===== src/rtl/pipelined_control_unit.sv =====
// ID stage of the RISCY core: decodes IF/ID into the ID/EX control register,
// detects load-use hazards, and keeps saturating stall/flush counters.
module pipelined_control_unit #(
  parameter int unsigned REG_ADDR_W = 5,
  parameter int unsigned ALUOP_W    = 3,
  parameter int unsigned CNT_W      = 16
) (
  input  logic                  clk,
  input  logic                  reset,
  input  logic                  id_valid,
  input  logic [31:0]           instruction,
  input  logic                  flush,
  input  logic                  hold,
  output logic                  stall,
  output logic                  ex_valid,
  output logic                  ex_reg_dst,
  output logic                  ex_alu_src,
  output logic                  ex_mem_to_reg,
  output logic                  ex_reg_write,
  output logic                  ex_mem_read,
  output logic                  ex_mem_write,
  output logic                  ex_branch,
  output logic                  ex_branch_ne,
  output logic                  ex_jump,
  output logic [ALUOP_W-1:0]    ex_alu_op,
  output logic [REG_ADDR_W-1:0] ex_dest_reg,
  output logic                  ex_illegal,
  output logic [CNT_W-1:0]      stall_count,
  output logic [CNT_W-1:0]      flush_count
);

  localparam logic [5:0] OP_RTYPE = 6'b000000;
  localparam logic [5:0] OP_ADDI  = 6'b010000;
  localparam logic [5:0] OP_ANDI  = 6'b010001;
  localparam logic [5:0] OP_XORI  = 6'b010010;
  localparam logic [5:0] OP_BEQ   = 6'b010011;
  localparam logic [5:0] OP_BNE   = 6'b010100;
  localparam logic [5:0] OP_LW    = 6'b010101;
  localparam logic [5:0] OP_SW    = 6'b010110;
  localparam logic [5:0] OP_SLT   = 6'b010111;
  localparam logic [5:0] OP_SLTI  = 6'b011000;
  localparam logic [5:0] OP_JUMP  = 6'b110000;

  typedef struct packed {
    logic                  valid;
    logic                  reg_dst;
    logic                  alu_src;
    logic                  mem_to_reg;
    logic                  reg_write;
    logic                  mem_read;
    logic                  mem_write;
    logic                  branch;
    logic                  branch_ne;
    logic                  jump;
    logic [ALUOP_W-1:0]    alu_op;
    logic [REG_ADDR_W-1:0] dest_reg;
    logic                  illegal;
  } idex_t;

  logic [5:0]            opcode;
  logic [REG_ADDR_W-1:0] rs, rt, rd;
  logic                  unused_instr_bits;
  idex_t                 dec, ex_d, ex_q;
  logic                  rs_used, rt_used, hz_c;
  logic [CNT_W-1:0]      stall_cnt_d, stall_cnt_q, flush_cnt_d, flush_cnt_q;

  assign opcode            = instruction[31:26];
  assign rs                = REG_ADDR_W'(instruction[25:21]);
  assign rt                = REG_ADDR_W'(instruction[20:16]);
  assign rd                = REG_ADDR_W'(instruction[15:11]);
  assign unused_instr_bits = ^instruction[10:0];

  // Instruction decode plus which register fields are read as sources
  always_comb begin
    dec     = '0;
    rs_used = 1'b1;
    rt_used = 1'b0;
    case (opcode)
      OP_RTYPE, OP_SLT: begin
        dec.reg_dst = 1'b1; dec.reg_write = 1'b1;
        dec.alu_op = ALUOP_W'(3'b010); rt_used = 1'b1;
      end
      OP_ADDI: begin dec.alu_src = 1'b1; dec.reg_write = 1'b1; dec.alu_op = ALUOP_W'(3'b011); end
      OP_ANDI: begin dec.alu_src = 1'b1; dec.reg_write = 1'b1; dec.alu_op = ALUOP_W'(3'b100); end
      OP_XORI: begin dec.alu_src = 1'b1; dec.reg_write = 1'b1; dec.alu_op = ALUOP_W'(3'b101); end
      OP_SLTI: begin dec.alu_src = 1'b1; dec.reg_write = 1'b1; dec.alu_op = ALUOP_W'(3'b110); end
      OP_BEQ: begin dec.branch = 1'b1; dec.alu_op = ALUOP_W'(3'b001); rt_used = 1'b1; end
      OP_BNE: begin
        dec.branch = 1'b1; dec.branch_ne = 1'b1;
        dec.alu_op = ALUOP_W'(3'b001); rt_used = 1'b1;
      end
      OP_LW: begin
        dec.alu_src = 1'b1; dec.mem_to_reg = 1'b1;
        dec.reg_write = 1'b1; dec.mem_read = 1'b1;
      end
      OP_SW: begin dec.alu_src = 1'b1; dec.mem_write = 1'b1; rt_used = 1'b1; end
      OP_JUMP: begin dec.jump = 1'b1; rs_used = 1'b0; end
      default: dec.illegal = 1'b1;
    endcase
    dec.valid    = 1'b1;
    dec.dest_reg = dec.reg_dst ? rd : rt;
  end

  // Load in EX whose destination feeds a source of the ID instruction
  assign hz_c = ex_q.valid & ex_q.mem_read & (ex_q.dest_reg != '0) & id_valid &
                ((rs_used & (ex_q.dest_reg == rs)) | (rt_used & (ex_q.dest_reg == rt)));

  assign stall = hz_c & ~flush & ~reset;

  // Priority: flush, hold, hazard bubble, normal load
  always_comb begin
    ex_d        = ex_q;
    stall_cnt_d = stall_cnt_q;
    flush_cnt_d = flush_cnt_q;
    if (flush) begin
      ex_d = '0;
      if (id_valid && (flush_cnt_q != '1)) flush_cnt_d = flush_cnt_q + CNT_W'(1);
    end else if (hold) begin
      ex_d = ex_q;
    end else if (hz_c) begin
      ex_d = '0;
      if (stall_cnt_q != '1) stall_cnt_d = stall_cnt_q + CNT_W'(1);
    end else begin
      ex_d = id_valid ? dec : '0;
    end
  end

  always_ff @(posedge clk) begin
    if (reset) begin
      ex_q        <= '0;
      stall_cnt_q <= '0;
      flush_cnt_q <= '0;
    end else begin
      ex_q        <= ex_d;
      stall_cnt_q <= stall_cnt_d;
      flush_cnt_q <= flush_cnt_d;
    end
  end

  assign ex_valid      = ex_q.valid;
  assign ex_reg_dst    = ex_q.reg_dst;
  assign ex_alu_src    = ex_q.alu_src;
  assign ex_mem_to_reg = ex_q.mem_to_reg;
  assign ex_reg_write  = ex_q.reg_write;
  assign ex_mem_read   = ex_q.mem_read;
  assign ex_mem_write  = ex_q.mem_write;
  assign ex_branch     = ex_q.branch;
  assign ex_branch_ne  = ex_q.branch_ne;
  assign ex_jump       = ex_q.jump;
  assign ex_alu_op     = ex_q.alu_op;
  assign ex_dest_reg   = ex_q.dest_reg;
  assign ex_illegal    = ex_q.illegal;
  assign stall_count   = stall_cnt_q;
  assign flush_count   = flush_cnt_q;

endmodule


===== config.mk =====
export PLATFORM = ihp-sg13g2
export DESIGN_NAME = pipelined_control_unit
export DESIGN_NICKNAME = d
export VERILOG_FILES = /design/src/rtl/pipelined_control_unit.sv
export SDC_FILE = /design/constraint.sdc
export NUM_CORES = 1
export LEC_CHECK = 0
export ABC_CLOCK_PERIOD_IN_PS = 3000
export BUFFER_PORTS_ARGS = -buffer_cell sg13g2_buf_4
export CORE_MARGIN = 20
export CORE_UTILIZATION = 55
export DETAILED_ROUTE_END_ITERATION = 10
export PLACE_DENSITY = 0.84
export SYNTH_ARGS = -nofsm -noshare
export SYNTH_HDL_FRONTEND = slang
export SYNTH_SLANG_ARGS = --single-unit

===== constraint.sdc =====
create_clock -name clk -period 3 [get_ports clk]
set_clock_uncertainty 0.15 [all_clocks]
set_input_delay 0.15 -clock clk [delete_from_list [all_inputs] [get_ports clk]]
set_output_delay 0.15 -clock clk [all_outputs]
set_load 0.05 [all_outputs]

* Word-level counts from Yosys, hierarchy flattened
Cells that the tools add are included.
** Word-level totals
- Bits in registers :: 51
- Logic and storage cells :: 70
- Output and inout port bits :: 52
- Input bits :: 37
** Operators by class
- Muxes and demuxes :: 15
- Eq/ne operators :: 14
- Bitwise logic cells :: 12
- Reduce and logical (&&, ||, !) cells :: 12
- $add $sub $neg :: 2
** Operator list (number)
- equality test 6 x 5 -> 1 bit (second input constant) :: 9
- two-way mux 19 bit :: 2
- adder 16 x 1 -> 16 bit (second input constant) :: 2
- != test 16 bit (second input constant) :: 2
- one-hot mux 3 bit (6 select lines) :: 1
- two-way mux 1 bit :: 11
- OR reduction 11 bit :: 1
- equality test 5 bit :: 2
- AND 1 bit :: 8
- OR reduction 7 bit :: 1
- equality test 6 bit (second input constant) :: 1
- zero test 6 bit :: 1
- OR reduction 2 bit :: 3
- OR reduction 6 bit :: 1
- two-way mux 5 bit :: 1
- nonzero test 5 bit :: 1
- OR reduction 5 bit :: 1
- AND reduction 4 bit :: 1
- NOT 1 bit :: 3
- AND reduction 2 bit :: 1
- logical AND 1 bit :: 1
- bitwise OR 1 bit :: 1

* Logic depth before layout (Yosys ltp)
Gate-level depths: netlist of the first run.
- Depth after elaboration :: 8
- Mapped depth :: 9
- Depth with buffers taken out :: 6

* Worst setup path after synthesis of the first run
Ideal clock, no wire load.
- Kind :: register to output
- From :: reg ex_q, in the netlist ex_dest_reg[0]
- To :: out stall
- Setup slack :: 1.059 ns
- Arrival :: 1.641 ns
- Data required time :: 2.700 ns
- Path buffers :: 0
- Cell stages (with the launch flop) :: 6
- Cells stage by stage :: dfrbpq_1 > xor2_1 > nor4_1 > nand4_1 > a21o_1 > nor4_1
** On the way
- Cells in the longest elaborated chain, start to end :: 6
- Elaborated cells on any way between the ends :: 11
- Classes of those cells :: 2 x eq/ne; 8 x bitwise; 1 x reduce/logical
** Ends and longest elaborated chain
- from (decl) :: line 63 : idex_t dec, ex_d, ex_q;
- from (signal assigned) :: line 130 : ex_q <= '0;
- from (signal assigned) :: line 134 : ex_q <= ex_d;
- equality test 5 bit or nonzero test 5 bit (tied branches) :: line 106, 105
- AND 1 bit (on tied branches) :: line 106, 105
- bitwise OR 1 bit or AND 1 bit (tied branches) :: line 106, 105
- AND 1 bit * :: line 105 : assign hz_c = ex_q.valid & ex_q.mem_read & (ex_q.dest_reg != '0) & id_valid &
- AND 1 bit * (2 in a row) :: line 108 : assign stall = hz_c & ~flush & ~reset;
- to (decl) :: line 14 : output logic stall,
Every way passes the cells marked *; elsewhere a longest branch is shown, timed or not.

* Final worst setup path of the first run
- From :: in instruction[16]
- To :: reg stall_cnt_q[8], in the netlist stall_count[8]
** On the way
- Cells in the longest elaborated chain, start to end :: 5
** Ends and longest elaborated chain
- from (decl) :: line 11 : input logic [31:0] instruction,
- equality test 5 bit :: line 106 : ((rs_used & (ex_q.dest_reg == rs)) | (rt_used & (ex_q.dest_reg == rt)));
- AND 1 bit :: line 106
- bitwise OR 1 bit :: line 106
- AND 1 bit :: line 105
- AND reduction 4 bit (no source line)
- to (signal assigned) :: line 135 : stall_cnt_q <= stall_cnt_d;
- to (decl) :: line 65 : logic [CNT_W-1:0] stall_cnt_d, stall_cnt_q, flush_cnt_d, flush_cnt_q;
Every way passes these cells.
A chain may end at the register's enable or synchronous reset.

==> impl_metrics.ini, run 1 <==
[status]
outcome = complete, no violations

[final_layout]
regArea_sq_um = 2450
multiInputGateArea_sq_um = 2520
n_fill_cell = 423
drive_gt1_frac = 0.186
fin_area_sq_um = 6960
diodes = 0
syn_to_final_growth_pct = 33.8
instances_no_fill = 485
fin_nets = 518

[detailed_routing]
drtPass1Iterations = 4
drc = 0
vias_per_cell = 5.42
wl_per_cell_um = 21.9
antenna_left = 0
via_count = 2629
drt_iter0_markers = 107
drt-total-wl_um = 10600

[critical_path]
cp-start-kind = input port
r2r_cells = 8
required_ns = 2.96
r2r-end = stall_count[8]$_SDFFE_PP0P_
endpoint = stall_count[8]$_SDFFE_PP0P_
r2r_slack_ns = 1.01
cp_cell_sequence = dlygate4sd3_1, buf_4, xor2_1, nor4_1, nand4_1, a21o_1, buf_1, buf_1, nor4_1, mux2_1
cp_slowest_stage_delay_ns = 0.36
timing.rr.start = ex_dest_reg[0]$_SDFFE_PP0N_
cpMaxStageDelayCell = dlygate4sd3_1
crit_path_max_fanout = 5
cp-startpoint = instruction[16]
endpoint_kind = flip-flop
path_class = in -> reg
arrival_ns = 2.04

[grt]
grt_pass1_vias = 2726
antenna_found_initial = 0
grt_max_degree = 9
grt_use_total = 0.0786
grt_pass1_wl_um = 17300
global_route.overflow_total = 0

[placed_design]
dpl.cell_count = 461
hpwl_um = 8400
portBuffers = 77
place.gp.congestion = 0.527
place_area_sq_um = 6650

[clocking]
cts_setup_buffers = 0
numCtsBuffers = 9
h-tree-depth = 3
clk_path_buf_depth = 2
cts_resized = 0
cts_tree = done
hold_buffers = 9
clk_pin_slew_worst_paths_ns = 0.05
insertion_delay_ns = 0.22
cts-root-buf = buf_4
cts_sinks = 50

[die]
die_h_um = 137
std_cell_rows = 25
ioPinCount = 89
die_x_um = 137
tap_cells = 0
fp.dieArea_sq_um = 18800
initial_core_util = 0.568
coreArea_sq_um = 9160

[timing]
tightestPinTransition_ns = 0.338
holdWs_ns = 0.0187
hold_viol = 0
final.setup.tns_ns = 0
drv_fanout = 0
layout_min_cycle_time_ns = 2.08
max_clock_freq_mhz = 482
period_share = 0.692
report.final.setup_viol = 0
drv_slew = 0
rsz0062_at_grt = no
relSlewSlack = 0.865

[synthesis]
yosys.area.top_type = dfrbpq_1
ys_top_cells_by_area = dfrbpq_1 47%, nor2_1 4.7%, o21ai_1 4.7%
synth_top_area_frac = 0.471
netlist_instances = 334
avgSynthCellArea_sq_um = 15.6
synth_most_common_cell = dfrbpq_1
ys_warn_count = 1
synth-seq-area-share = 0.471
synth_top_cells_by_count = 50 x dfrbpq_1, 34 x nor2_1, 33 x nand2_1, 27 x o21ai_1, 19 x a21oi_1
synth_cell_type_count = 33
synth_seq_cells = 50
ys.flop_type = dfrbpq_1
syn_area_sq_um = 5200

[min_path]
min_path_type = in -> reg
min_from = instruction[15]

[job]
drv_cap = 0

[power_and_ir_drop]
vdd.ir_drop.worst_v = 0.00239
p_leak_nw = 179
p_total_mw = 1.26
power_density_nw_per_um2 = 181
layer usage:
metal / wire length (um) / share of wire / vias up / track usage
Metal1: - / - / 1437 / -
Metal2: 6190 / 0.58 / 1154 / 0.221
Metal3: 4160 / 0.39 / 38 / 0.107
Metal4: 260 / 0.025 / 0 / 0.00246
Metal5: 0 / 0 / - / 0
power by group:
part	switching, mW	internal, mW	total [mW]
clock network	0.149	0.117	0.266
registers	0.00298	0.902	0.905
logic	0.0490	0.0423	0.0913
total	0.201	1.06	1.26
cell families after synthesis:
family | Yosys count | synth area share
buf+inv | 30 | 0.0433
flops | 50 | 0.471
mux | 10 | 0.0349
other cells | 1 | 0.00140
compound gates | 53 | 0.0966
xor+xnor | 20 | 0.0558
simple gates | 170 | 0.297
critical path: cells and delay by family:
family          cells  cell delay (ns)
compound gates      1             0.21
xor+xnor            1             0.09
simple gates        3             0.66
buf+inv             4             0.72
mux                 1             0.21
metrics by stage:
step	util	setup slack (ns)
2_1_floorplan	-	1.06
3_3_place_gp	0.726	1.09
3_5_place_dp	0.726	1.07
4_1_cts	0.759	0.959
5_1_grt	0.759	0.843
6_report	0.759	0.923
cell type report:
| cell class | instances | share of cell area |
|---|---|---|
| clock buffers | 9 | 0.0188 |
| clock inverters | 6 | 0.00469 |
| inverters | 14 | 0.0110 |
| multi-input cells | 253 | 0.362 |
| flip-flops and latches | 50 | 0.352 |
| tie cells | 50 | 0.0522 |
| repair buffers | 103 | 0.199 |
worst min path at each step:
| stage | endpoint | cells past startpoint |
|---|---|---|
| after global placement | ex_branch$_SDFFE_PP0N_ | 2 |
| after global routing | ex_dest_reg[2]$_SDFFE_PP0N_ | 4 |
| after detailed placement | ex_illegal$_SDFFE_PP0N_ | 2 |
| after floorplan | ex_jump$_SDFFE_PP0N_ | 2 |
| final | ex_dest_reg[4]$_SDFFE_PP0N_ | 4 |
| after CTS | ex_dest_reg[4]$_SDFFE_PP0N_ | 4 |
layout by cell type (no fill, tap or decap), types with 11 or more instances in the layout:
cell type,instances
a21oi_1,19
buf_1,17
buf_4,86
dfrbpq_1,50
inv_1,20
nand2_1,33
nand3_1,15
nand4_1,13
nor2_1,34
nor2b_1,15
nor3_1,12
o21ai_1,27
tiehi,50
xor2_1,11
Power figures use the tool's default switching activity.
==> inputs of run 2 (changes only) <==
--- a/config.mk
+++ b/config.mk
@@ -5,12 +5,12 @@
 export SDC_FILE = /design/constraint.sdc
 export NUM_CORES = 1
 export LEC_CHECK = 0
-export ABC_CLOCK_PERIOD_IN_PS = 3000
+export ABC_CLOCK_PERIOD_IN_PS = 1700
 export BUFFER_PORTS_ARGS = -buffer_cell sg13g2_buf_4
 export CORE_MARGIN = 20
-export CORE_UTILIZATION = 55
+export CORE_UTILIZATION = 48
 export DETAILED_ROUTE_END_ITERATION = 10
-export PLACE_DENSITY = 0.84
+export PLACE_DENSITY = 0.78
 export SYNTH_ARGS = -nofsm -noshare
 export SYNTH_HDL_FRONTEND = slang
 export SYNTH_SLANG_ARGS = --single-unit
==> constraint.sdc (replaced) <==
create_clock -name clk -period 1.7 [get_ports clk]
set_clock_uncertainty 0.15 [all_clocks]
set_input_delay 0.085 -clock clk [delete_from_list [all_inputs] [get_ports clk]]
set_output_delay 0.085 -clock clk [all_outputs]
set_load 0.05 [all_outputs]
==> impl_metrics.ini, run 2 (synthesis results as in run 1) <==
[detailed_routing]
vias_per_cell = 5.40
drt_iter0_markers = 171
via_count = 2736
drtPass1Iterations = 4
wl_metal4_um = 223
wl_metal3_um = 4400
drt-metal2-wl_um = 6470
drt-total-wl_um = 11100
antenna_left = 0
wl_per_cell_um = 21.9
drc = 0

[final_layout]
syn_to_final_growth_pct = 39.5
fin_nets = 540
regArea_sq_um = 2460
fin_area_sq_um = 7250
layout_commonest_cell = buf_4
n_fill_cell = 521
layout_common_cells = 85 x buf_4, 50 x tiehi, 46 x dfrbpq_1
fin_util = 0.712
instances_no_fill = 507
drive_gt1_frac = 0.195
multiInputGateArea_sq_um = 2540
diodes = 0

[timing]
holdWs_ns = 0.0249
max_clock_freq_mhz = 615
relSlewSlack = 0.892
layout_min_cycle_time_ns = 1.63
drv_slew = 0
period_share = 0.957
hold_viol = 0
tightestPinTransition_ns = 0.270
drv_fanout = 0
rsz0062_at_grt = yes
report.final.setup_viol = 0

[critical_path]
cp-start-kind = flip-flop
cp_slowest_stage_delay_ns = 0.21
timing.rr.start = ex_dest_reg[4]$_SDFFE_PP0N_
r2r_cells = 8
path_class = reg -> out
r2r-end = ex_mem_to_reg$_SDFFE_PP0N_
required_ns = 1.46
cp_cell_sequence = buf_1, xnor2_1, nand3_1, or4_1, a21o_2, nor4_2, buf_8
r2r_slack_ns = 0.07
crit_path_max_fanout = 4
cpMaxStageDelayCell = dfrbpq_2
arrival_ns = 1.39
endpoint_kind = primary output

[power_and_ir_drop]
switching_share = 0.163
net-switching-power_mw = 0.367
p_leak_nw = 226
clockPowerShare = 0.212
power_density_nw_per_um2 = 311
vdd.ir_drop.worst_v = 0.00288
internal_power_mw = 1.89
p_comb_frac = 0.079
seqPwrFrac = 0.709

[die]
ioPinCount = 89
die_x_um = 144
die_h_um = 144
std_cell_rows = 26
coreArea_sq_um = 10200
tap_cells = 0
initial_core_util = 0.510
fp.dieArea_sq_um = 20800

[status]
outcome = complete, no violations

[placed_design]
place_area_sq_um = 6700
portBuffers = 77
dpl.cell_count = 466
place.gp.congestion = 0.545
hpwl_um = 8650

[min_path]
min_path_type = in -> reg
min_to = ex_alu_op[1]$_SDFFE_PP0N_
min_path_cells = 5
min_from = instruction[27]

[grt]
antenna_found_initial = 0
grt_use_total = 0.0743
grt_max_degree = 9
global_route.overflow_total = 0
grt_pass1_wl_um = 17800
grt_pass1_vias = 2713

[clocking]
clk_pin_slew_worst_paths_ns = 0.05
clk_path_buf_depth = 2
cts_tree = done
cts-root-buf = buf_4
insertion_delay_ns = 0.24
h-tree-depth = 3
numCtsBuffers = 9
cts_sinks = 50

[job]
drv_cap = 0
run 2: changes by cell type in the layout (fill, tap and decap cells not counted), moves of 2 or more:
cell,previous run,this run
dfrbpq_1,50,46
dfrbpq_2,0,4
buf_1,17,27
dlygate4sd3_1,9,19
nor4_2,0,2
nor4_1,9,7
buf_2,0,2
run 2: cell type report:
type                            count  share of cell area
Multi-Input combinational cell    253               0.351
Sequential cell                    50               0.339
Timing Repair Buffer              125               0.228
Tie cell                           50              0.0500
Clock buffer                        9              0.0180
Inverter                           14              0.0105
Clock inverter                      6             0.00450
run 2: what timing repair did:
action	CTS	global route
hold buffers	19	0
gates resized for setup	7	1
setup buffers	1	6
setup endpoints to repair	1	7
hold endpoints to repair	13	0
pin swaps	2	5
run 2: power groups by stage:
| stage | clock, mW | sequential (mW) | combinational (mW) |
|---|---|---|---|
| after floorplan | 0 | 1.63 | 0.0746 |
| after global placement | 0 | 1.62 | 0.145 |
| after detailed placement | 0 | 1.62 | 0.148 |
| after CTS | 0.495 | 1.60 | 0.173 |
| after global routing | 0.537 | 1.59 | 0.195 |
| final | 0.478 | 1.60 | 0.178 |
run 2: routing by layer:
metal,vias up,GRT usage,share of wire
Metal2,1206,0.202,0.58
Metal1,1485,-,-
Metal4,0,0.00330,0.020
Metal5,-,0,0
Metal3,45,0.105,0.40
run 2: worst max path at each step:
stage / start / to / slack (ns) / cells after the start
floorplan: ex_dest_reg[0]$_SDFFE_PP0N_ / stall_count[8]$_SDFFE_PP0P_ / 0.05 / 7
global placement: ex_dest_reg[0]$_SDFFE_PP0N_ / stall_count[15]$_SDFFE_PP0P_ / 0.08 / 7
detailed placement: ex_dest_reg[0]$_SDFFE_PP0N_ / stall_count[15]$_SDFFE_PP0P_ / 0.06 / 8
CTS: ex_dest_reg[3]$_SDFFE_PP0N_ / stall / 0.002 / 7
global route: ex_dest_reg[4]$_SDFFE_PP0N_ / stall / -0.007 / 7
finish: ex_dest_reg[4]$_SDFFE_PP0N_ / stall / 0.07 / 7
run 2: per-stage QoR:
step           setup TNS (ns)  total power [mW]  setup WS [ns]
2_1_floorplan               0              1.71         0.0472
6_report                    0              2.25         0.0733
4_1_cts                     0              2.26        0.00204
3_5_place_dp                0              1.77         0.0551
5_1_grt              -0.00904              2.33       -0.00689
3_3_place_gp                0              1.77         0.0822
run 2: critical path, delay by kind of cell, from the launching register on:
kind | cells | cell delay (ns)
buffers and inverters | 2 | 0.22
DFF | 1 | 0.21
and+or+nand+nor | 3 | 0.44
xor gates and xnor gates | 1 | 0.10
AOI/OAI and AO/OA | 1 | 0.18
==> inputs of run 3 (changes only) <==
==> config.mk (replaced) <==
export PLATFORM = ihp-sg13g2
export DESIGN_NAME = pipelined_control_unit
export DESIGN_NICKNAME = d
export VERILOG_FILES = /design/src/rtl/pipelined_control_unit.sv
export SDC_FILE = /design/constraint.sdc
export NUM_CORES = 1
export LEC_CHECK = 0
export ABC_CLOCK_PERIOD_IN_PS = 1530
export CORE_MARGIN = 20
export CORE_UTILIZATION = 55
export DETAILED_ROUTE_END_ITERATION = 10
export DONT_BUFFER_PORTS = 1
export GPL_TIMING_DRIVEN = 0
export PLACE_DENSITY = 0.73
export SYNTH_ARGS = -nofsm -noshare
export SYNTH_HDL_FRONTEND = slang
export SYNTH_SLANG_ARGS = --single-unit
==> constraint.sdc (replaced) <==
create_clock -name clk -period 1.53 [get_ports clk]
set_clock_uncertainty 0.15 [all_clocks]
set_input_delay 0.0765 -clock clk [delete_from_list [all_inputs] [get_ports clk]]
set_output_delay 0.0765 -clock clk [all_outputs]
set_load 0.05 [all_outputs]
==> impl_metrics.ini, run 3 (synthesis results as in run 1) <==
[critical_path]
r2r-end = stall_count[14]$_SDFFE_PP0P_
timing.rr.start = ex_dest_reg[4]$_SDFFE_PP0N_
arrival_ns = 1.63
required_ns = 1.30
r2r_slack_ns = -0.23
cp_slowest_stage_delay_ns = 0.41
crit_path_max_fanout = 5
path_class = reg -> out
cp_cell_sequence = xor2_1, nor4_2, nand4_1, buf_2, a21o_2, nor4_2
r2r_cells = 9
crit_top_cell = nor4_2
endpoint_kind = primary output
cp-startpoint = ex_dest_reg[4]$_SDFFE_PP0N_
cp-start-kind = flip-flop
endpoint = stall
cpMaxStageDelayCell = nor4_2

[timing]
layout_min_cycle_time_ns = 1.85
tightestPinTransition_ns = 0.526
hold_viol = 0
max_clock_freq_mhz = 539
drv_fanout = 0
drv_slew = 0
period_share = 1.21
relSlewSlack = 0.790
report.final.setup_viol = 33
rsz0062_at_grt = yes
setup_slack_ns = -0.324

[status]
outcome = finished, violations left
violations = negative setup slack

[final_layout]
multiInputGateArea_sq_um = 2650
layout_common_cells = 50 x tiehi, 38 x buf_1, 33 x nor2_1, 33 x nand2_1, 31 x dfrbpq_2
n_fill_cell = 425
syn_to_final_growth_pct = 29.1
fin_nets = 488
diodes = 0
regArea_sq_um = 2510
layout_commonest_cell = tiehi
drive_gt1_frac = 0.164

[detailed_routing]
drtPass1Iterations = 4
wl_per_cell_um = 25.7
drc = 0
vias_per_cell = 5.82
antenna_left = 0
via_count = 2655
drt-total-wl_um = 11700
drt_iter0_markers = 183

[die]
coreArea_sq_um = 9160
ioPinCount = 89
tap_cells = 0
initial_core_util = 0.568
fp.dieArea_sq_um = 18800
die_h_um = 137
die_x_um = 137
std_cell_rows = 25

[grt]
antenna_found_initial = 0
grt_pass1_vias = 2505
grt_max_degree = 9
grt_pass1_wl_um = 17400
grt_use_total = 0.0814
global_route.overflow_total = 0

[power_and_ir_drop]
vdd.ir_drop.worst_v = 0.00480
p_leak_nw = 191
p_total_mw = 2.48
power_density_nw_per_um2 = 369

[clocking]
clk_pin_slew_worst_paths_ns = 0.05
cts_tree = done
insertion_delay_ns = 0.23
cts_sinks = 50
clk_path_buf_depth = 2
numCtsBuffers = 9
h-tree-depth = 3
cts-root-buf = buf_4

[placed_design]
portBuffers = 0
place.gp.congestion = 0.514
hpwl_um = 8190
place_ws_ns = -0.476

[min_path]
min_path_type = in -> reg

[job]
drv_cap = 0
## run 3: metal layers
layer,GRT usage,vias to the layer above,wire length [um]
Metal5,0,-,0
Metal1,-,1382,-
Metal3,0.116,89,4700
Metal4,0.00197,0,590
Metal2,0.221,1184,6430
## run 3: worst min-delay path by stage
stage	from	cells after the start	end
3_5_place_dp	flush	2	ex_mem_to_reg$_SDFFE_PP0N_
3_3_place_gp	hold	2	ex_jump$_SDFFE_PP0N_
6_report	reset	3	ex_jump$_SDFFE_PP0N_
5_1_grt	instruction[31]	4	ex_illegal$_SDFFE_PP0N_
2_1_floorplan	hold	2	ex_jump$_SDFFE_PP0N_
4_1_cts	reset	3	ex_jump$_SDFFE_PP0N_
## run 3: worst max-delay path, delay by kind of cell (launching register included)
kind / cells / cell delay, ns
xor gates and xnor gates: 1 / 0.14
AOI/OAI and AO/OA: 1 / 0.14
buffers and inverters: 1 / 0.12
and+or+nand+nor: 3 / 0.72
DFF: 1 / 0.28
## run 3: final cells by class
type                    count  area share
tie cells                  50      0.0541
clock buffers              10      0.0205
repair buffers             58       0.117
clock inverters             6     0.00487
multi-input cells         253       0.394
inverters                  14      0.0114
flip-flops and latches     50       0.373
plain buffers              15      0.0246
## run 3: power by group
| part | switching, mW | total (mW) | internal [mW] |
|---|---|---|---|
| sequential | 0.0198 | 1.79 | 1.77 |
| combinational | 0.0790 | 0.153 | 0.0741 |
| clock | 0.295 | 0.531 | 0.236 |
| total | 0.393 | 2.48 | 2.08 |
## run 3: stage by stage
step,util,hold slack [ns],instance area [sq um],cells,TNS [ns]
3_5_place_dp,0.620,0.0671,5680,396,-7.15
6_report,0.732,0.00398,6710,456,-4.14
3_3_place_gp,0.609,0.0644,5580,383,-2.75
5_1_grt,0.732,0.0154,6710,456,-6.29
4_1_cts,0.700,0.0000144,6410,440,-3.59
2_1_floorplan,-,0.0549,5580,383,-0.0373
## run 3: what timing repair did
item                       4_1_cts  5_1_grt
hold endpoints to repair        20        2
resized for setup               41       19
setup buffers                    7       17
setup endpoints to repair       35       43
pin swaps                        7       23
hold buffers                    22        1
